<file path="src/rtl/pipe_hazard_ctrl_pkg.sv">
// Shared encodings and types for the pipeline stall/bubble sequencer.
package pipe_hazard_ctrl_pkg;

  // Y86 instruction codes referenced by the hazard terms
  localparam logic [3:0] IJXX    = 4'h7;
  localparam logic [3:0] IRET    = 4'h9;
  localparam logic [3:0] IMRMOVQ = 4'h5;
  localparam logic [3:0] IPOPQ   = 4'hB;

  // Register id meaning "no register"
  localparam logic [3:0] RNONE = 4'hF;

  // Status code for a normally flowing instruction
  localparam logic [2:0] SAOK = 3'd1;

  // Sequencer states; the encoding is visible on state_o
  typedef enum logic [1:0] {
    S_RUN   = 2'd0,
    S_IMISS = 2'd1,
    S_DMISS = 2'd2,
    S_HALT  = 2'd3
  } state_t;

  // Control bundle for the five pipeline registers
  typedef struct packed {
    logic f_stall;
    logic d_stall;
    logic d_bubble;
    logic e_stall;
    logic e_bubble;
    logic m_stall;
    logic m_bubble;
    logic w_stall;
  } ctrl_t;

  // Every register held, nothing injected
  localparam ctrl_t CTRL_FREEZE = '{
    f_stall:  1'b1,
    d_stall:  1'b1,
    d_bubble: 1'b0,
    e_stall:  1'b1,
    e_bubble: 1'b0,
    m_stall:  1'b1,
    m_bubble: 1'b0,
    w_stall:  1'b1
  };

  // True for instructions that load a register from memory
  function automatic logic is_load(input logic [3:0] icode);
    return (icode == IMRMOVQ) || (icode == IPOPQ);
  endfunction

endpackage

</file>
<file path="src/rtl/pipe_hazard_ctrl_sat_counter.sv">
// Saturating up-counter: sticks at all-ones instead of wrapping.
module sat_counter #(
  parameter int W = 32
) (
  input  logic         clk,
  input  logic         rst,
  input  logic         inc,
  output logic [W-1:0] count
);

  // Count up on inc, hold once every bit is set
  always_ff @(posedge clk or posedge rst) begin
    if (rst) begin
      count <= '0;
    end else if (inc && (count != '1)) begin
      count <= count + 1'b1;
    end
  end

endmodule

</file>
<file path="src/rtl/pipe_hazard_ctrl.sv">
// Central stall/bubble sequencer for the five-stage Y86 pipeline.
// Cache handshake: icache_ready_i / dcache_ready_i are sampled every cycle;
// a cycle with ready low is a miss cycle, the first cycle with ready high
// completes the access. Decisions are combinational in the cycle the
// condition is seen and the state register moves at the next posedge.
module pipe_hazard_ctrl
  import pipe_hazard_ctrl_pkg::*;
#(
  parameter int CNT_W = 32
) (
  input  logic             clk_i,
  input  logic             rst_i,
  input  logic [3:0]       D_icode_i,
  input  logic [3:0]       d_srcA_i,
  input  logic [3:0]       d_srcB_i,
  input  logic [3:0]       E_icode_i,
  input  logic [3:0]       E_dstM_i,
  input  logic             e_Cnd_i,
  input  logic             E_branch_taken_i,
  input  logic [3:0]       M_icode_i,
  input  logic [2:0]       m_stat_i,
  input  logic [2:0]       W_stat_i,
  input  logic             icache_ready_i,
  input  logic             M_mem_req_i,
  input  logic             dcache_ready_i,
  output logic             F_stall_o,
  output logic             D_stall_o,
  output logic             D_bubble_o,
  output logic             E_stall_o,
  output logic             E_bubble_o,
  output logic             M_stall_o,
  output logic             M_bubble_o,
  output logic             W_stall_o,
  output logic [1:0]       state_o,
  output logic             halted_o,
  output logic [CNT_W-1:0] stall_cnt_o,
  output logic [CNT_W-1:0] mispred_cnt_o
);

  state_t     state;
  state_t     state_nxt;
  logic       load_use;
  logic       ret_pend;
  logic       mispred;
  logic       icache_miss;
  logic       dcache_miss;
  logic       w_fault;
  ctrl_t      run_ctrl;
  ctrl_t      ctrl;
  logic [7:0] ctrl_bits;
  logic       stall_inc;
  logic       mispred_inc;

  // Hazard terms from the decode/execute/memory/writeback registers
  always_comb begin
    load_use    = is_load(E_icode_i) && (E_dstM_i != RNONE) &&
                  ((E_dstM_i == d_srcA_i) || (E_dstM_i == d_srcB_i));
    ret_pend    = (D_icode_i == IRET) || (E_icode_i == IRET) || (M_icode_i == IRET);
    mispred     = (E_icode_i == IJXX) && (e_Cnd_i != E_branch_taken_i);
    icache_miss = ~icache_ready_i;
    dcache_miss = M_mem_req_i & ~dcache_ready_i;
    w_fault     = (W_stat_i != SAOK);
  end

  // Normal-flow pipeline control; a mispredict squashes D rather than holding it
  always_comb begin
    run_ctrl          = '0;
    run_ctrl.f_stall  = load_use | ret_pend | icache_miss;
    run_ctrl.d_stall  = load_use & ~mispred;
    run_ctrl.d_bubble = mispred | (ret_pend & ~load_use) |
                        (icache_miss & ~load_use & ~mispred);
    run_ctrl.e_bubble = mispred | load_use;
    run_ctrl.m_bubble = (m_stat_i != SAOK) | w_fault;
  end

  // State register; reset returns to RUN regardless of any cache access in flight
  always_ff @(posedge clk_i or posedge rst_i) begin
    if (rst_i) begin
      state <= S_RUN;
    end else begin
      state <= state_nxt;
    end
  end

  // Next state and output selection; a faulting writeback overrides everything
  always_comb begin
    state_nxt = state;
    ctrl      = run_ctrl;
    case (state)
      S_RUN, S_IMISS: begin
        if (w_fault) begin
          state_nxt = S_HALT;
        end else if (dcache_miss) begin
          state_nxt = S_DMISS;
        end else if (icache_miss) begin
          state_nxt = S_IMISS;
        end else begin
          state_nxt = S_RUN;
        end
      end
      S_DMISS: begin
        // The cycle ready returns already flows with normal control
        if (!dcache_ready_i) begin
          ctrl = CTRL_FREEZE;
        end
        if (w_fault) begin
          state_nxt = S_HALT;
        end else if (dcache_ready_i) begin
          state_nxt = S_RUN;
        end
      end
      S_HALT: begin
        ctrl      = CTRL_FREEZE;
        state_nxt = S_HALT;
      end
      default: begin
        state_nxt = S_RUN;
      end
    endcase
  end

  assign F_stall_o  = ctrl.f_stall;
  assign D_stall_o  = ctrl.d_stall;
  assign D_bubble_o = ctrl.d_bubble;
  assign E_stall_o  = ctrl.e_stall;
  assign E_bubble_o = ctrl.e_bubble;
  assign M_stall_o  = ctrl.m_stall;
  assign M_bubble_o = ctrl.m_bubble;
  assign W_stall_o  = ctrl.w_stall;
  assign state_o    = state;
  assign halted_o   = (state == S_HALT);

  // Lost cycles exclude the frozen halt; mispredicts count only while the pipe can act on them
  assign ctrl_bits   = ctrl;
  assign stall_inc   = (state != S_HALT) && (|ctrl_bits);
  assign mispred_inc = mispred && ((state == S_RUN) || (state == S_IMISS));

  sat_counter #(.W(CNT_W)) u_stall_cnt (
    .clk   (clk_i),
    .rst   (rst_i),
    .inc   (stall_inc),
    .count (stall_cnt_o)
  );

  sat_counter #(.W(CNT_W)) u_mispred_cnt (
    .clk   (clk_i),
    .rst   (rst_i),
    .inc   (mispred_inc),
    .count (mispred_cnt_o)
  );

endmodule

</file>
<file path="config.mk">
export PLATFORM = ihp-sg13g2
export DESIGN_NAME = pipe_hazard_ctrl
export DESIGN_NICKNAME = d
export VERILOG_FILES = /design/src/rtl/pipe_hazard_ctrl_pkg.sv /design/src/rtl/pipe_hazard_ctrl_sat_counter.sv /design/src/rtl/pipe_hazard_ctrl.sv
export SDC_FILE = /design/constraint.sdc
export NUM_CORES = 1
export LEC_CHECK = 0
export BUFFER_PORTS_ARGS = -buffer_cell sg13g2_buf_4
export CAP_MARGIN = 20
export CORE_MARGIN = 22
export CORE_UTILIZATION = 44
export DETAILED_ROUTE_END_ITERATION = 12
export GPL_TIMING_DRIVEN = 1
export PLACE_DENSITY_LB_ADDON = 0.05
export SLEW_MARGIN = 30
export SYNTH_ARGS = -nofsm -noshare
export SYNTH_HDL_FRONTEND = slang
export SYNTH_SLANG_ARGS = --single-unit
</file>
<file path="constraint.sdc">
create_clock -name clk_i -period 3.5 [get_ports clk_i]
set_input_delay 0.35 -clock clk_i [delete_from_list [all_inputs] [get_ports clk_i]]
set_output_delay 0.35 -clock clk_i [all_outputs]
set_load 0.03 [all_outputs]
</file>
<file path="ihp-sg13g2_excerpts/config.mk">
# Excerpt of ihp-sg13g2/config.mk
# The design's config.mk overrides what is set with ?=.
export DONT_USE_CELLS += \
sg13g2_lgcp_1 \
sg13g2_sighold \
sg13g2_slgcp_1 \
sg13g2_dfrbp_2
export IO_PLACER_V ?= Metal2
export IO_PLACER_H ?= Metal3
export MIN_ROUTING_LAYER    ?= Metal2
export MAX_ROUTING_LAYER    ?= Metal5
</file>
<file path="ihp-sg13g2_excerpts/tech.lef">
# Excerpt of ihp-sg13g2/lef/sg13g2_tech.lef
LAYER Metal1
  TYPE ROUTING ;
  DIRECTION HORIZONTAL ;
  PITCH 0.42 ;
  WIDTH 0.16 ;
END Metal1
LAYER Metal2
  TYPE ROUTING ;
  DIRECTION VERTICAL ;
  PITCH 0.48 ;
  WIDTH 0.20 ;
END Metal2
LAYER Metal3
  TYPE ROUTING ;
  DIRECTION HORIZONTAL ;
  PITCH 0.42 ;
  WIDTH 0.20 ;
END Metal3
LAYER Metal4
  TYPE ROUTING ;
  DIRECTION VERTICAL ;
  PITCH 0.48 ;
  WIDTH 0.20 ;
END Metal4
LAYER Metal5
  TYPE ROUTING ;
  DIRECTION HORIZONTAL ;
  PITCH 0.42 ;
  WIDTH 0.20 ;
END Metal5
# Excerpt of ihp-sg13g2/lef/sg13g2_stdcell.lef
SITE CoreSite
  CLASS CORE ;
  SIZE 0.48 BY 3.78 ;
END CoreSite
</file>
<file path="ihp-sg13g2_excerpts/setRC.tcl">
# Excerpt of ihp-sg13g2/setRC.tcl
# kohm/um and pF/um, for estimates until the routed wires are extracted.
set_layer_rc -layer Metal2 -resistance 2.53519E-03 -capacitance 1.69121E-04
set_layer_rc -layer Metal3 -resistance 1.54329E-03 -capacitance 1.82832E-04
set_layer_rc -layer Metal4 -resistance 6.31424E-04 -capacitance 1.66454E-04
set_layer_rc -layer Metal5 -resistance 6.84051E-04 -capacitance 8.57431E-05
set_wire_rc -signal -resistance 2.07259E-03 -capacitance 1.73072E-04
set_wire_rc -clock -resistance 2.48603E-03 -capacitance 1.44812E-04
</file>
<file path="ihp-sg13g2_excerpts/cells.lib">
/* An excerpt, not the whole library; the values are those that the flow read. It holds, for a
   selection of cell families, the type with the most total area after synthesis (run 1). Some cells
   of the worst setup path after layout (run 1) are included. Some of that path's arcs have their
   delay table, in full. Of an arc's conditions, only those that set its delay on the path are kept.
   The other tables are samples, cut to their first index points. Other cells, attributes and tables
   are omitted. */
/* ihp-sg13g2/lib/sg13g2_stdcell_typ_1p20V_25C.lib */
library (sg13g2_stdcell_typ_1p20V_25C) {
  delay_model : table_lookup;
  capacitive_load_unit (1,pf);
  leakage_power_unit : "1pW";
  time_unit : "1ns";
  voltage_unit : "1V";
  nom_temperature : 25;
  nom_voltage : 1.2;
  operating_conditions (sg13g2_stdcell_typ_1p20V_25C) {
    process : 1;
    temperature : 25;
    voltage : 1.2;
  }
  power_lut_template (POWER_7x7ds1) {
    variable_1 : input_transition_time;
    variable_2 : total_output_net_capacitance;
  }
  lu_table_template (TIMING_DELAY_7x7ds1) {
    variable_1 : input_net_transition;
    variable_2 : total_output_net_capacitance;
  }
  power_lut_template (passive_POWER_7x1ds1) {
    variable_1 : input_transition_time;
  }
  cell (sg13g2_and4_1) {
    area : 14.5152;
    pin (X) {
      direction : "output";
      function : "(A*B*C*D)";
      max_capacitance : 0.3;
      timing () {
        related_pin : "A";
        timing_sense : positive_unate;
        timing_type : combinational;
        cell_rise (TIMING_DELAY_7x7ds1) {
          index_1 ("0.0186, 0.0966, 0.174, 0.3294, 0.6408, 1.263, 2.5074");
          index_2 ("0.001, 0.0234, 0.039, 0.0648, 0.108, 0.18, 0.3");
          values ( \
            "0.113783, 0.19665, 0.242218, 0.314731, 0.434768, 0.634549, 0.966897", \
            "0.14386, 0.227413, 0.2729, 0.345443, 0.465448, 0.665044, 0.997441", \
            "0.168425, 0.252895, 0.298685, 0.371451, 0.491633, 0.691146, 1.02355", \
            "0.205512, 0.291996, 0.338017, 0.410977, 0.531537, 0.730977, 1.06367", \
            "0.258575, 0.351427, 0.397371, 0.469836, 0.589715, 0.788515, 1.12142", \
            "0.332953, 0.439785, 0.486001, 0.559043, 0.678693, 0.87797, 1.20978", \
            "0.438103, 0.566954, 0.618976, 0.693217, 0.813993, 1.01386, 1.3455" \
          );
        }
      }
    }
    pin (A) {
      direction : "input";
      capacitance : 0.00236977;
    }
    pin (B) {
      direction : "input";
      capacitance : 0.00249579;
    }
    pin (C) {
      direction : "input";
      capacitance : 0.00249119;
    }
    pin (D) {
      direction : "input";
      capacitance : 0.00249915;
    }
  }
  cell (sg13g2_dfrbpq_1) {
    area : 48.9888;
    cell_leakage_power : 510.516;
    pin (Q) {
      direction : "output";
      function : "IQ";
      max_capacitance : 0.3;
    }
    pin (CLK) {
      direction : "input";
      capacitance : 0.00276968;
      internal_power () {
        rise_power (passive_POWER_7x1ds1) {
          index_1 ("0.0186, 0.0966");
          values ( \
            "0.0110468, 0.0106605" \
          );
        }
      }
    }
    pin (D) {
      direction : "input";
      capacitance : 0.00141962;
    }
    pin (RESET_B) {
      direction : "input";
      capacitance : 0.00508666;
    }
    ff (IQ,IQN) {
      clear : "RESET_B'";
      clocked_on : "CLK";
      next_state : "D";
    }
  }
  cell (sg13g2_nand4_1) {
    area : 10.8864;
    pin (Y) {
      direction : "output";
      function : "!(A*B*C*D)";
      max_capacitance : 0.3;
      timing () {
        related_pin : "A";
        timing_sense : negative_unate;
        timing_type : combinational;
        cell_fall (TIMING_DELAY_7x7ds1) {
          index_1 ("0.0186, 0.0966, 0.174, 0.3294, 0.6408, 1.263, 2.5074");
          index_2 ("0.001, 0.0234, 0.039, 0.0648, 0.108, 0.18, 0.3");
          values ( \
            "0.0571422, 0.23621, 0.358715, 0.560983, 0.899797, 1.46363, 2.40448", \
            "0.0832838, 0.269501, 0.392465, 0.595222, 0.934148, 1.49842, 2.43911", \
            "0.101703, 0.302745, 0.426483, 0.629321, 0.968394, 1.53301, 2.47339", \
            "0.128065, 0.362824, 0.492718, 0.69756, 1.03638, 1.60097, 2.54196", \
            "0.166688, 0.458366, 0.607765, 0.829731, 1.17673, 1.74079, 2.68016", \
            "0.222943, 0.598115, 0.783269, 1.04512, 1.43144, 2.02012, 2.9652", \
            "0.306275, 0.798252, 1.03454, 1.36326, 1.83016, 2.50546, 3.51282" \
          );
        }
      }
    }
    pin (A) {
      direction : "input";
      capacitance : 0.00287103;
    }
    pin (B) {
      direction : "input";
      capacitance : 0.00301034;
    }
    pin (C) {
      direction : "input";
      capacitance : 0.00302907;
    }
    pin (D) {
      direction : "input";
      capacitance : 0.00299934;
    }
  }
  cell (sg13g2_nor4_1) {
    area : 10.8864;
    cell_leakage_power : 99.7618;
    pin (Y) {
      direction : "output";
      function : "!(A+B+C+D)";
      max_capacitance : 0.3;
    }
    pin (A) {
      direction : "input";
      capacitance : 0.00298675;
    }
    pin (B) {
      direction : "input";
      capacitance : 0.003003;
    }
    pin (C) {
      direction : "input";
      capacitance : 0.00297233;
    }
    pin (D) {
      direction : "input";
      capacitance : 0.00283259;
    }
  }
  cell (sg13g2_xnor2_1) {
    area : 14.5152;
    cell_leakage_power : 194.767;
    pin (Y) {
      direction : "output";
      function : "!(A^B)";
      max_capacitance : 0.3;
      internal_power () {
        related_pin : "B";
        rise_power (POWER_7x7ds1) {
          index_1 ("0.0186, 0.0966");
          index_2 ("0.001, 0.0234");
          values ( \
            "0.00795466, 0.0079216", \
            "0.00761747, 0.00777512" \
          );
        }
      }
    }
    pin (A) {
      direction : "input";
      capacitance : 0.00562179;
    }
    pin (B) {
      direction : "input";
      capacitance : 0.00508831;
    }
  }
  cell (sg13g2_xor2_1) {
    area : 14.5152;
    pin (X) {
      direction : "output";
      function : "(A^B)";
      max_capacitance : 0.3;
      timing () {
        related_pin : "B";
        timing_sense : positive_unate;
        timing_type : combinational;
        when : "!A";
        cell_fall (TIMING_DELAY_7x7ds1) {
          index_1 ("0.0186, 0.0966, 0.174, 0.3294, 0.6408, 1.263, 2.5074");
          index_2 ("0.001, 0.0234, 0.039, 0.0648, 0.108, 0.18, 0.3");
          values ( \
            "0.0809645, 0.141876, 0.177067, 0.234528, 0.330408, 0.490294, 0.756544", \
            "0.112178, 0.174534, 0.210026, 0.267472, 0.363279, 0.522967, 0.78912", \
            "0.133433, 0.197358, 0.233275, 0.290774, 0.386687, 0.546587, 0.812502", \
            "0.163567, 0.230612, 0.266597, 0.324382, 0.420676, 0.5805, 0.846538", \
            "0.203263, 0.277128, 0.313833, 0.37142, 0.467291, 0.6271, 0.893498", \
            "0.253888, 0.337879, 0.376417, 0.43392, 0.530161, 0.689753, 0.955462", \
            "0.313236, 0.417072, 0.460775, 0.52154, 0.618794, 0.779204, 1.04564" \
          );
        }
      }
    }
    pin (A) {
      direction : "input";
      capacitance : 0.00574527;
    }
    pin (B) {
      direction : "input";
      capacitance : 0.00513561;
    }
  }
}
</file>
; ---- Word level (Yosys, flattened, before mapping)
; Cells that the tools add are included.
[word_totals]
input_bits = 37
elab_cells = 62
output_inout_bits = 75
ff_bits = 66
[op_classes]
n_mux = 8
addsub = 2
bitwise = 15
n_reduce_logical = 15
eq_ne = 19
[ops]
columns = op, count
row1 = $add A32 B1 Y32 const B, 2
row2 = $ne A32 B32 Y1 const B, 2
row3 = $eq A4 B4 Y1 const B, 4
row4 = $pmux W8 S2, 1
row5 = $eq A4 B3 Y1 const B, 2
row6 = $eq A4 B4 Y1, 2
row7 = $mux W2, 4
row8 = $mux W8, 1
row9 = $reduce_or A8 Y1, 1
row10 = $logic_and A1 B1 Y1, 7
row11 = $ne A3 B1 Y1 const B, 2
row12 = $or A1 B1 Y1, 6
row13 = $pmux W2 S3, 1
row14 = $and A1 B1 Y1, 5
row15 = $logic_or A1 B1 Y1, 5
row16 = $eq A2 B2 Y1 const B, 2
row17 = $ne A4 B4 Y1 const B, 1
row18 = $not A1 Y1, 4
row19 = $ne A3 B3 Y1 const B, 1
row20 = $eq A2 B1 Y1 const B, 1
row21 = $logic_not A2 Y1, 1
row22 = $ne A2 B2 Y1 const B, 1
row23 = $reduce_or A2 Y1, 1
row24 = $mux W1, 1
row25 = $ne A1 B1 Y1, 1

; ---- Logic depth before layout (Yosys ltp)
; Gate-level depths: netlist (run 1).
[logic_depth]
depth_word = 13
ltp_mapped = 9
depth_no_buf = 6

; ---- By module
; A second synthesis (run 1) with hierarchy kept.
[unflattened]
cells_unflattened = 374
hier_area_um2 = 6294.2
[by_module_without_submodules]
columns = module, seq_area_each_um2, n_inst, area_per_inst_um2, cells_per_inst
row1 = sat_counter, 1567.6, 2, 2841.4, 160
row2 = pipe_hazard_ctrl, 98.0, 1, 611.5, 54

; ---- Worst setup path after synthesis (run 1)
; OpenSTA, ideal clock, no wires.
[synth_timing]
kind = flip-flop to flip-flop
startpoint = register u_mispred_cnt.count[2]
endpoint = register u_mispred_cnt.count[26]
period_less_slack_ns = 1.457
t_required_ns = 3.374
setup_ns = 0.126
path_slack_ns = 2.043
t_arrival_ns = 1.330
n_path_buf = 0
stages_incl_launch_ff = 7
cell_sequence = dfrbpq_1 > and3_1 > nand4_1 > nor4_2 > nand3_1 > nor3_2 > xor2_1
[synth_between]
elab_chain_cells = 2
word_cells_on_any_way = 3
cone_classes = add/sub (1) / eq/ne (1) / reduce/logical (1)
[synth_lines]
columns = item, line
row1 = start: declaration, pipe_hazard_ctrl_sat_counter.sv:8  ; output logic [W-1:0] count
row2 = start signal: assignment, pipe_hazard_ctrl_sat_counter.sv:16  ; count <= count + 1'b1;
row3 = "parallel branches: the longest is 2 deep, another holds $add A32 B1 Y32", -
; Several ways; the timed one is not identified.
; A chain may end at the register's enable or synchronous reset.

; ---- Final worst setup path (run 1)
[layout_timing]
startpoint = register u_stall_cnt.count[23]
endpoint = register u_stall_cnt.count[3]
[layout_between]
elab_chain_cells = 2
[layout_lines]
columns = item, line
row1 = start: declaration, pipe_hazard_ctrl_sat_counter.sv:8
row2 = start signal: assignment, pipe_hazard_ctrl_sat_counter.sv:16
row3 = $ne A32 B32 Y1, pipe_hazard_ctrl_sat_counter.sv:15  ; end else if (inc && (count != '1)) begin
row4 = $logic_and A1 B1 Y1, pipe_hazard_ctrl_sat_counter.sv:15
; No other way between the ends.

; ---- Cells and area after synthesis (run 1), for the excerpt's cell types
[synth_cells_by_type]
columns = lib_cell, count, area_um2
row1 = dfrbpq_1, 66, 3233.3
row2 = xnor2_1, 34, 493.5
row3 = xor2_1, 32, 464.5
row4 = nor4_1, 19, 206.8
row5 = nand4_1, 18, 196.0
row6 = and4_1, 8, 116.1
row7 = other types (28), 170, 1500.5
row8 = all cells, 347, 6210.7

; ---- Worst setup path after layout (run 1), arc by arc
; Extracted parasitics: loads include the wires, and delays are computed at the effective capacitance, not at the whole load.
[layout_path_start]
kind = flip-flop to flip-flop
launch_clock_arrival_ns = 0.3278
[layout_path_arcs]
columns = lib_cell, arc, edge_in_out, input_wire_delay_ns, input_slew_ns, load_pF, arc_delay_ns, out_arrival_ns
row1 = dfrbpq_1, CLK->Q, rise->rise, 0.0000, 0.0326, 0.0305, 0.2475, 0.5754
row2 = nand4_1, A->Y, rise->fall, 0.0008, 0.1292, 0.0169, 0.2276, 0.8038
row3 = nor3_1, A->Y, fall->rise, 0.0003, 0.2205, 0.0116, 0.2243, 1.0284
row4 = and4_1, A->X, rise->rise, 0.0001, 0.1860, 0.0245, 0.2590, 1.2875
row5 = or2_1, B->X, rise->rise, 0.0003, 0.1191, 0.0157, 0.1363, 1.4241
row6 = buf_1, A->X, rise->rise, 0.0002, 0.0740, 0.0299, 0.1574, 1.5817
row7 = buf_1, A->X, rise->rise, 0.0004, 0.1278, 0.0373, 0.1966, 1.7787
row8 = nor4_1, D->Y, rise->fall, 0.0004, 0.1576, 0.0082, 0.0905, 1.8696
row9 = xor2_1, B->X, fall->fall, 0.0001, 0.0620, 0.0053, 0.1101, 1.9798
[layout_path_end]
t_arrival_ns = 1.9799
t_required_ns = 3.6947
path_slack_ns = 1.7148

==> summary.md, run 1 <==
| Metric | Value |
|---|---|
| Place WS | `1461 ps` |
| Cell row count | `31` |
| R2r startpoint | `u_stall_cnt.count[23]` |
| CTS clk-pin slew, worst paths | `30 ps` |
| # Taps | `0` |
| Total Power | `1.593 mW` |
| Most common cell type on the critical path | `buf_1` |
| #FFs+latches synth | `66` |
| Sum of Metal4 wire segment lengths after detailed routing | `65 um` |
| Maximum resistive drop on vdd | `3.454 mV` |
| Skew final | `2.968 ps` |
| Fmax | `0.5602 GHz` |
| Startpoint Class | `flip-flop` |
| Most frequent standard cell in the layout excluding fill and tap cells | `buf_4` |
| Core Footprint | `13890 um^2` |
| CTS buffer count | `17` |
| Cell variety after synth | `34` |
| Cell count of the worst hold path | `3` |
| Horizontal die dimension | `162.8 um` |
| Transition time of the tightest slew-check pin | `350.4 ps` |
| Latest clock arrival within the worst-skew pair | `330 ps` |
| Tightest slew margin relative to the limit | `0.8603` |
| Hold WS | `236.9 ps` |
| Total length of routed Metal3 wires | `6.126 mm` |
| Layout net count | `525` |
| Minimum period implied by the final worst setup slack | `1785 ps` |
| Standard cell with the maximum stage delay on the critical path | `and4_1` |
| Post-synthesis instance area | `6211 um^2` |
| Utilization after layout | `0.5998` |
| Outcome | `finished, violations left` |
| YS warnings | `1` |
| Element type at the critical path end | `flip-flop` |
| Delay of the slowest critical-path stage | `260 ps` |
| Vias post-DR | `2837` |
| Metal2 routed wirelength after detailed routing | `7.134 mm` |
| Series of cell instances along the critical path | `nand4_1, nor3_1, and4_1, or2_1, buf_1, buf_1, nor4_1, xor2_1` |
| Path class of the lowest-slack min-delay path | `input port to flip-flop` |
| Final worst path period share | `0.5101` |
| Layout cell share with drive strength beyond 1 | `0.2660` |
| Worst setup slack after layout | `1715 ps` |
| Max-fanout violation count | `1` |
| Req. time, crit path | `3690 ps` |
| Detailed placer's ending HPWL | `10.88 mm` |
| Buffer depth of the longest clock path | `2` |
| Start point of the worst min-delay path | `W_stat_i[1]` |
| Leading cell types in the layout, fill and taps excluded | `buf_4, dfrbpq_1, inv_1` |
| Share of synthesized area occupied by flip-flops and latches | `0.5206` |
| Lkg Pwr | `402.9 nW` |
| TritonCTS clock tree | `built` |
| Vias per Instance | `5.674` |
| Vias in the first global route | `3072` |
| Number of max-cap violations | `0` |
| Net Count, Synth | `384` |
| Number of setup buffers added after CTS | `0` |
| Gate count after technology mapping | `347` |
| Area added between synthesis and finish | `34.18%` |
| Clock tree root driver cell | `buf_4` |
| Die footprint | `26510 um^2` |
| Violated checks | `fanout limit` |
| WP data arrival | `1980 ps` |
| Initial antenna violation count | `0` |
| Detailed Route WL | `13.33 mm` |
| Ranking of synthesized cells by area | `dfrbpq_1, xnor2_1, xor2_1` |
| Cells resized by post-CTS repair | `0` |
| Antenna diode count | `0` |
| Pin count of the biggest net entering global routing | `17` |
| Register-to-register path setup slack | `1710 ps` |
| Global routing usage summed across all routing layers | `0.07079` |
| Final number of max-transition violations | `0` |
| Sinks on Clock Net | `66` |
| Total negative slack for setup checks | `0 ps` |
| Power per Cell Area | `191.1 nW/um^2` |
| Syn avg cell area | `17.90 um^2` |
| Highest Signal Layer | `Metal4` |
| Global placement routability congestion | `0.5795` |
| Critical path peak fanout | `8` |
| Length in cells of the worst reg-to-reg path | `8` |
| Detailed Routing Iterations Pass 1 | `4` |
| H-tree depth | `4` |
| Initial standard-cell utilization of the core | `0.4470` |
| Count of final setup violators | `0` |
| Area share of the largest cell type after synthesis | `0.5206` |
| Category of the critical setup timing path | `flip-flop to flip-flop` |
| Synth Flop Type | `dfrbpq_1` |
| First-pass GRT wire length | `20.77 mm` |
| Cell type with the highest aggregate area in the netlist | `dfrbpq_1` |
| Number of design rule violations left after detail routing | `0` |
| Final Hold Violating Endpoints | `0` |
| Y dimension of the die | `162.8 um` |
| Residual antenna-violating net count after detailed routing | `0` |
| Number of design-rule violations left by the first detailed-router iteration | `133` |
| End of the worst register-to-register path | `u_stall_cnt.count[3]` |
| CTS hold repair buffers | `0` |
| Endpoint with the worst hold slack | `state_o[1]` |
| Number of placed I/O pins | `112` |
| IO Port Bufs | `111` |
| Avg WL per Cell | `26.65 um` |
| Overall overflow remaining after global route | `0` |
| Unrepaired setup endpoints after global routing | `false` |
-- cell type report --
cell class,count,area (um^2)
clock inverter,14,76.20
timing repair buffer,133,1771
sequential,66,3233
multi-input combinational,241,2703
fill,735,5559
inverter,29,157.9
clock buffer,17,391.9
-- registers in the layout, summed over array words and instances (netlist names) --
register and count:
u_mispred_cnt.count 32, u_stall_cnt.count 32, state_o 2
-- metal layers --
layer	up-vias	global-route usage
Metal5	-	0
Metal4	0	0
Metal3	21	0.1141
Metal2	1283	0.1765
Metal1	1533	-
-- worst max-delay path by stage --
stage / startpoint / to / slack, ps / cells past startpoint
2_1_floorplan: rst_i / state_o[0] / 1790 / 1
3_3_place_gp: W_stat_i[2] / u_stall_cnt.count[22] / 1480 / 9
3_5_place_dp: W_stat_i[2] / u_stall_cnt.count[22] / 1460 / 9
4_1_cts: u_stall_cnt.count[23] / u_stall_cnt.count[3] / 1750 / 8
5_1_grt: u_mispred_cnt.count[19] / u_mispred_cnt.count[9] / 1600 / 8
6_report: u_stall_cnt.count[23] / u_stall_cnt.count[3] / 1710 / 8
-- critical path, delay by kind of cell (launching register included) --
kind	cells	cell delay, ps
buffers and inverters	2	360
DFF	1	250
and+or+nand+nor	5	940
xor gates and xnor gates	1	110
-- cell families after synthesis --
group	Yosys count	synth area share
mux	2	0.005843
flops	66	0.5206
simple gates	159	0.2524
compound gates	14	0.02278
xor+xnor	66	0.1543
buf+inv	40	0.04411
-- cell usage after synthesis, types with 8 or more instances --
cell type,instances
nand3_1,19
nand4_1,18
nand2_1,18
nor4_1,19
a21oi_1,8
inv_1,29
xnor2_1,34
xor2_1,32
and4_1,8
nor2_1,11
and2_1,9
dfrbpq_1,66
nor3_1,22
-- per-stage QoR --
step / instances / area (um^2)
after global routing: 500 / 8334
after detailed placement: 469 / 7865
after global placement: 469 / 7865
final: 500 / 8334
after CTS: 500 / 8334
after floorplan: 347 / 6211
-- power by group --
part	total, mW	switching [mW]	internal, mW
Sequential	0.963	0	0.963
Combinational	0.0495	0.0214	0.0280
Clock	0.580	0.224	0.356
Total	1.59	0.246	1.35
No activity file was read; power rests on OpenSTA's default activity.
==> run 2, diff against run 1 <==
--- a/config.mk
+++ b/config.mk
@@ -5,6 +5,7 @@
 export SDC_FILE = /design/constraint.sdc
 export NUM_CORES = 1
 export LEC_CHECK = 0
+export ABC_AREA = 1
 export BUFFER_PORTS_ARGS = -buffer_cell sg13g2_buf_4
 export CAP_MARGIN = 20
 export CORE_MARGIN = 22
==> constraint.sdc (replaced) <==
create_clock -name clk_i -period 1.7 [get_ports clk_i]
set_input_delay 0.17 -clock clk_i [delete_from_list [all_inputs] [get_ports clk_i]]
set_output_delay 0.17 -clock clk_i [all_outputs]
set_load 0.03 [all_outputs]
==> summary.md, run 2 <==
| Metric | Value |
|---|---|
| Pin count of the biggest net entering global routing | `17` |
| Transition time of the tightest slew-check pin | `255.2 ps` |
| Final Hold Violating Endpoints | `0` |
| Utilization after layout | `0.7258` |
| Power per Cell Area | `326.9 nW/um^2` |
| Buffer depth of the longest clock path | `2` |
| Dominant combinational cell family by area after synthesis | `simple AND/OR/NAND/NOR gates` |
| Outcome | `finished, violations left` |
| Standard cell with the maximum stage delay on the critical path | `dfrbpq_1` |
| Register area | `3235 um^2` |
| Startpoint Class | `flip-flop` |
| Delay of the slowest critical-path stage | `180 ps` |
| CTS clk-pin slew, worst paths | `30 ps` |
| Detailed Route WL | `15.76 mm` |
| Most repeated cell in the gate-level netlist after synthesis | `nand2_1` |
| Max-fanout violation count | `1` |
| Cell variety after synth | `24` |
| Cell row count | `31` |
| Sinks on Clock Net | `66` |
| Share of synthesized area occupied by flip-flops and latches | `0.4985` |
| Detailed Routing Iterations Pass 1 | `4` |
| Antenna diode count | `0` |
| Layout net count | `723` |
| YS warnings | `1` |
| Total length of routed Metal3 wires | `7.200 mm` |
| Number of buffer and inverter instances along the worst setup path | `22` |
| Final number of max-transition violations | `0` |
| TritonCTS clock tree | `built` |
| Area added between synthesis and finish | `58.60%` |
| Highest Signal Layer | `Metal4` |
| Initial standard-cell utilization of the core | `0.4576` |
| Total negative slack for setup checks | `-40010 ps` |
| Vias per Instance | `5.178` |
| Count of placed standard cells including taps | `601` |
| Post-route cell area | `10290 um^2` |
| Placed Area | `8867 um^2` |
| Residual antenna-violating net count after detailed routing | `0` |
| Most frequent standard cell in the layout excluding fill and tap cells | `buf_1` |
| Kind of cell with the highest combined delay on the critical path | `buffers and inverters` |
| Maximum resistive drop on vdd | `6.316 mV` |
| Critical path peak fanout | `2` |
| Horizontal die dimension | `165.4 um` |
| CTS hold repair buffers | `0` |
| IO Port Bufs | `111` |
| WP data arrival | `2680 ps` |
| CTS buffer count | `17` |
| Area taken by multi-input logic gates | `3017 um^2` |
| Cell type with the highest aggregate area in the netlist | `dfrbpq_1` |
| Synth Flop Type | `dfrbpq_1` |
| Number of placed I/O pins | `112` |
| Gate count after technology mapping | `410` |
| Area share of the largest cell type after synthesis | `0.4985` |
| #FFs+latches synth | `66` |
| Post-synthesis instance area | `6486 um^2` |
| Unrepaired setup endpoints after global routing | `true` |
| Req. time, crit path | `1910 ps` |
| Vias post-DR | `3614` |
| Violated checks | `fanout limit, setup timing` |
| Clock tree root driver cell | `buf_4` |
| Category of the critical setup timing path | `flip-flop to flip-flop` |
| Y dimension of the die | `165.4 um` |
| Lkg Pwr | `329.8 nW` |
| Minimum period implied by the final worst setup slack | `2465 ps` |
| H-tree depth | `4` |
| Layout cell share with drive strength beyond 1 | `0.3467` |
| Global placement routability congestion | `0.5982` |
| Path class of the lowest-slack min-delay path | `input port to flip-flop` |
| Overall overflow remaining after global route | `0` |
| Most common cell type on the critical path | `buf_1` |
| Global routing usage summed across all routing layers | `0.07897` |
| Leading cell types by count after synthesis | `nand2_1, dfrbpq_1, inv_1, xnor2_1, o21ai_1` |
| Number of max-cap violations | `0` |
| Final worst path period share | `1.450` |
| Mux share of post-synthesis cell area | `0` |
| Post-route insts no fill | `698` |
| Ranking of synthesized cells by area | `dfrbpq_1, xnor2_1, nand2_1` |
| Leading cell types in the layout, fill and taps excluded | `buf_1, buf_4, inv_1` |
| Compound-cell area share of the yosys netlist | `0.06601` |
| Sum of Metal4 wire segment lengths after detailed routing | `425 um` |
| First-pass GRT wire length | `24.19 mm` |
| Die footprint | `27360 um^2` |
| Detailed placer's ending HPWL | `11.20 mm` |
| Latest clock arrival within the worst-skew pair | `330 ps` |
| Initial antenna violation count | `0` |
| Core Footprint | `14170 um^2` |
| Tightest slew margin relative to the limit | `0.8982` |
| Filler cell count | `645` |
| Metal2 routed wirelength after detailed routing | `8.133 mm` |
| Worst setup slack after layout | `-765.1 ps` |
| Fmax | `0.4057 GHz` |
| Net Count, Synth | `447` |
| Avg WL per Cell | `22.58 um` |
| Vias in the first global route | `3824` |
| Element type at the critical path end | `flip-flop` |
| Count of final setup violators | `64` |
| Number of design-rule violations left by the first detailed-router iteration | `195` |
| Skew final | `6.787 ps` |
| Share of synthesized cell area in and, or, nand and nor gates | `0.2151` |
| Area share of xor/xnor cells in the synthesized design | `0.1343` |
| Number of design rule violations left after detail routing | `0` |
| # Taps | `0` |
| Syn avg cell area | `15.82 um^2` |
-- run 2: cell count changes after synthesis, moves of 9 or more --
cell / change
nor2_1: +18
nand4_1: -9
nand2_1: +54
inv_1: +30
nor4_1: -17
o21ai_1: +36
xnor2_1: +19
xor2_1: -25
-- run 2: worst min-delay path, delay by kind of cell --
kind	cells	cell delay, ps
buffers and inverters	1	60
and+or+nand+nor	2	110
-- run 2: final timing paths --
kind / startpoint / end / slack (ps) / cells after the start
worst max-delay path: u_stall_cnt.count[0] / u_stall_cnt.count[6] / -770 / 27
worst min-delay path: M_mem_req_i / state_o[1] / 50 / 3
worst max register to register: u_stall_cnt.count[0] / u_stall_cnt.count[6] / -770 / 27
worst min register to register: u_stall_cnt.count[24] / u_stall_cnt.count[24] / 300 / 1
max in group asynchronous: rst_i / u_mispred_cnt.count[8] / 1030 / 4
min in group asynchronous: rst_i / u_stall_cnt.count[26] / 160 / 2
-- run 2: layout make-up --
type | count | share of cell area
Clock buffer | 17 | 0.03810
Clock inverter | 14 | 0.007407
Inverter | 59 | 0.03210
Multi-Input combinational cell | 274 | 0.2933
Sequential cell | 66 | 0.3145
Timing Repair Buffer | 268 | 0.3146
-- run 2: logic make-up (layout without fill, tap and decap cells) --
group,count (synthesis),count (layout)
AO/OA/AOI/OAI,47,47
AND/OR/NAND/NOR,167,167
flip-flops,66,66
XOR/XNOR,60,60
buffers and inverters,70,358
-- run 2: metal layers --
metal | track usage | vias to the layer above
Metal1 | - | 1917
Metal5 | 0 | -
Metal4 | 0 | 0
Metal3 | 0.1284 | 85
Metal2 | 0.1952 | 1612
-- run 2: through the flow --
stage / setup slack [ps] / power (mW) / hold slack [ps]
after floorplan: -1010 / 2.111 / 303.6
after global placement: -605.5 / 2.173 / 286.4
after detailed placement: -652.4 / 2.176 / 287.4
after CTS: -641.8 / 3.378 / 45.82
after global routing: -936.9 / 3.460 / 33.74
final: -765.1 / 3.363 / 49.97
-- run 2: report_power, final --
group / internal [mW] / total, mW / switching, mW
clock network: 0.733 / 1.21 / 0.474
logic: 0.0584 / 0.106 / 0.0477
registers: 2.05 / 2.05 / 0.000500
-- run 2: repair_timing --
item / CTS / global route
pin swaps: 20 / 15
setup buffers: 77 / 14
setup endpoints to repair: 64 / 64
resized for setup: 33 / 34
==> run 3, diff against run 2 <==
--- a/config.mk
+++ b/config.mk
@@ -9,10 +9,11 @@
 export BUFFER_PORTS_ARGS = -buffer_cell sg13g2_buf_4
 export CAP_MARGIN = 20
 export CORE_MARGIN = 22
-export CORE_UTILIZATION = 44
+export CORE_UTILIZATION = 30
 export DETAILED_ROUTE_END_ITERATION = 12
 export GPL_TIMING_DRIVEN = 1
 export PLACE_DENSITY_LB_ADDON = 0.05
+export SKIP_CTS_REPAIR_TIMING = 1
 export SLEW_MARGIN = 30
 export SYNTH_ARGS = -nofsm -noshare
 export SYNTH_HDL_FRONTEND = slang
==> summary.md, run 3 (synthesis results as in run 2) <==
| Metric | Value |
|---|---|
| Tightest slew margin relative to the limit | `0.9034` |
| TritonCTS clock tree | `built` |
| Layout cell share with drive strength beyond 1 | `0.3470` |
| Leading cell types in the layout, fill and taps excluded | `buf_4, buf_1, inv_1` |
| Number of max-cap violations | `0` |
| Final Hold Violating Endpoints | `0` |
| WP data arrival | `2510 ps` |
| First-pass GRT wire length | `23.28 mm` |
| Power per Cell Area | `414.9 nW/um^2` |
| Y dimension of the die | `191.0 um` |
| Vias post-DR | `3204` |
| Worst setup slack after layout | `-648.3 ps` |
| Cell count of the worst hold path | `3` |
| CTS clk-pin slew, worst paths | `30 ps` |
| Lkg Pwr | `757.9 nW` |
| Total Power | `4.179 mW` |
| Latest clock arrival within the worst-skew pair | `290 ps` |
| Most frequent standard cell in the layout excluding fill and tap cells | `buf_4` |
| Horizontal die dimension | `191.0 um` |
| Outcome | `finished, violations left` |
| Core Footprint | `21100 um^2` |
| Req. time, crit path | `1860 ps` |
| Antenna diode count | `0` |
| Startpoint Class | `flip-flop` |
| Length in cells of the worst reg-to-reg path | `18` |
| H-tree depth | `4` |
| IO Port Bufs | `111` |
| Number of design-rule violations left by the first detailed-router iteration | `88` |
| Category of the critical setup timing path | `flip-flop to flip-flop` |
| End of the worst register-to-register path | `u_mispred_cnt.count[14]` |
| Final worst path period share | `1.381` |
| Initial antenna violation count | `0` |
| CTS buffer count | `17` |
| Sinks on Clock Net | `66` |
| Fmax | `0.4258 GHz` |
| Number of placed I/O pins | `112` |
| R2r startpoint | `u_mispred_cnt.count[0]` |
| Area added between synthesis and finish | `55.30%` |
| Detailed Routing Iterations Pass 1 | `4` |
| Layout net count | `682` |
| Start point of the worst min-delay path | `M_mem_req_i` |
| Global placement routability congestion | `0.5950` |
| Die footprint | `36500 um^2` |
| Critical path peak fanout | `8` |
| Violated checks | `fanout limit, setup timing` |
| Residual antenna-violating net count after detailed routing | `0` |
| Maximum resistive drop on vdd | `13.65 mV` |
| Pin count of the biggest net entering global routing | `17` |
| Total negative slack for setup checks | `-35990 ps` |
| Vias per Instance | `4.877` |
| Cell row count | `38` |
| Unrepaired setup endpoints after global routing | `true` |
| Buffer depth of the longest clock path | `2` |
| Final number of max-transition violations | `0` |
| Avg WL per Cell | `22.64 um` |
| Detailed Route WL | `14.87 mm` |
| Transition time of the tightest slew-check pin | `242.1 ps` |
| Vias in the first global route | `3579` |
| Element type at the critical path end | `flip-flop` |
| Detailed placer's ending HPWL | `11.85 mm` |
| Register-to-register path setup slack | `-650 ps` |
| Filler cell count | `1292` |
| # Taps | `0` |
| Count of final setup violators | `64` |
| Path class of the lowest-slack min-delay path | `input port to flip-flop` |
| Endpoint with the worst hold slack | `state_o[1]` |
| Area taken by multi-input logic gates | `2961 um^2` |
| Number of design rule violations left after detail routing | `0` |
| Register area | `3235 um^2` |
| Skew final | `4.772 ps` |
| Minimum period implied by the final worst setup slack | `2348 ps` |
| Max-fanout violation count | `1` |
| Overall overflow remaining after global route | `0` |
| Initial standard-cell utilization of the core | `0.3074` |
| Global routing usage summed across all routing layers | `0.05669` |
| Clock tree root driver cell | `buf_8` |
## run 3: cell count changes in the layout (fill, tap and decap cells not counted), sizes merged
cell	previous run	this run
buf	285	244
## run 3: worst max path at each step
stage / start / depth (start not counted) / to / slack, ps
5_1_grt: u_mispred_cnt.count[1] / 18 / u_mispred_cnt.count[9] / -980
4_1_cts: u_mispred_cnt.count[1] / 15 / u_mispred_cnt.count[30] / -750
3_5_place_dp: u_mispred_cnt.count[1] / 16 / u_mispred_cnt.count[30] / -750
2_1_floorplan: u_mispred_cnt.count[0] / 18 / u_mispred_cnt.count[1] / -1010
6_report: u_mispred_cnt.count[0] / 18 / u_mispred_cnt.count[14] / -650
3_3_place_gp: u_mispred_cnt.count[0] / 18 / u_mispred_cnt.count[19] / -660
## run 3: cell type report
cell class | instances | share of cell area
Multi-Input combinational cell | 274 | 0.2939
Inverter | 59 | 0.03278
Clock buffer | 17 | 0.07439
Sequential cell | 66 | 0.3211
Clock inverter | 14 | 0.007565
Timing Repair Buffer | 227 | 0.2702
## run 3: metal layers
metal	GRT usage	vias up	wire length, um
Metal4	0	0	38
Metal5	0	-	0
Metal1	-	1837	-
Metal3	0.1014	17	7313
Metal2	0.1280	1350	7522
## run 3: per-stage QoR
step	setup WS (ps)	std cells	util	instance area, um^2	hold slack [ps]
3_5_place_dp	-752.0	606	0.4185	8829	292.6
3_3_place_gp	-662.6	606	0.4185	8829	290.5
6_report	-648.3	657	0.4775	10070	88.49
2_1_floorplan	-1010	410	-	6688	303.6
5_1_grt	-981.1	657	0.4775	10070	83.36
4_1_cts	-753.6	637	0.4576	9654	77.61
## run 3: critical path, stage by stage, from the launching register on
cell and delay, ps:
dfrbpq_1 180, nand3_1 130, nor3_2 120, nand4_1 180
nor3_2 130, nand4_1 190, nor3_2 120, nand4_1 160
nor3_2 120, nand4_1 150, nor3_2 140, nand2_2 80
nor2_2 80, nand2_2 50, nand3_1 80, buf_8 100
buf_2 110, nand2_1 60, o21ai_1 40
## run 3: power breakdown
group	switching, mW	internal (mW)
sequential	0.000433	2.05
combinational	0.0468	0.0586
clock	0.590	1.43
total	0.638	3.54
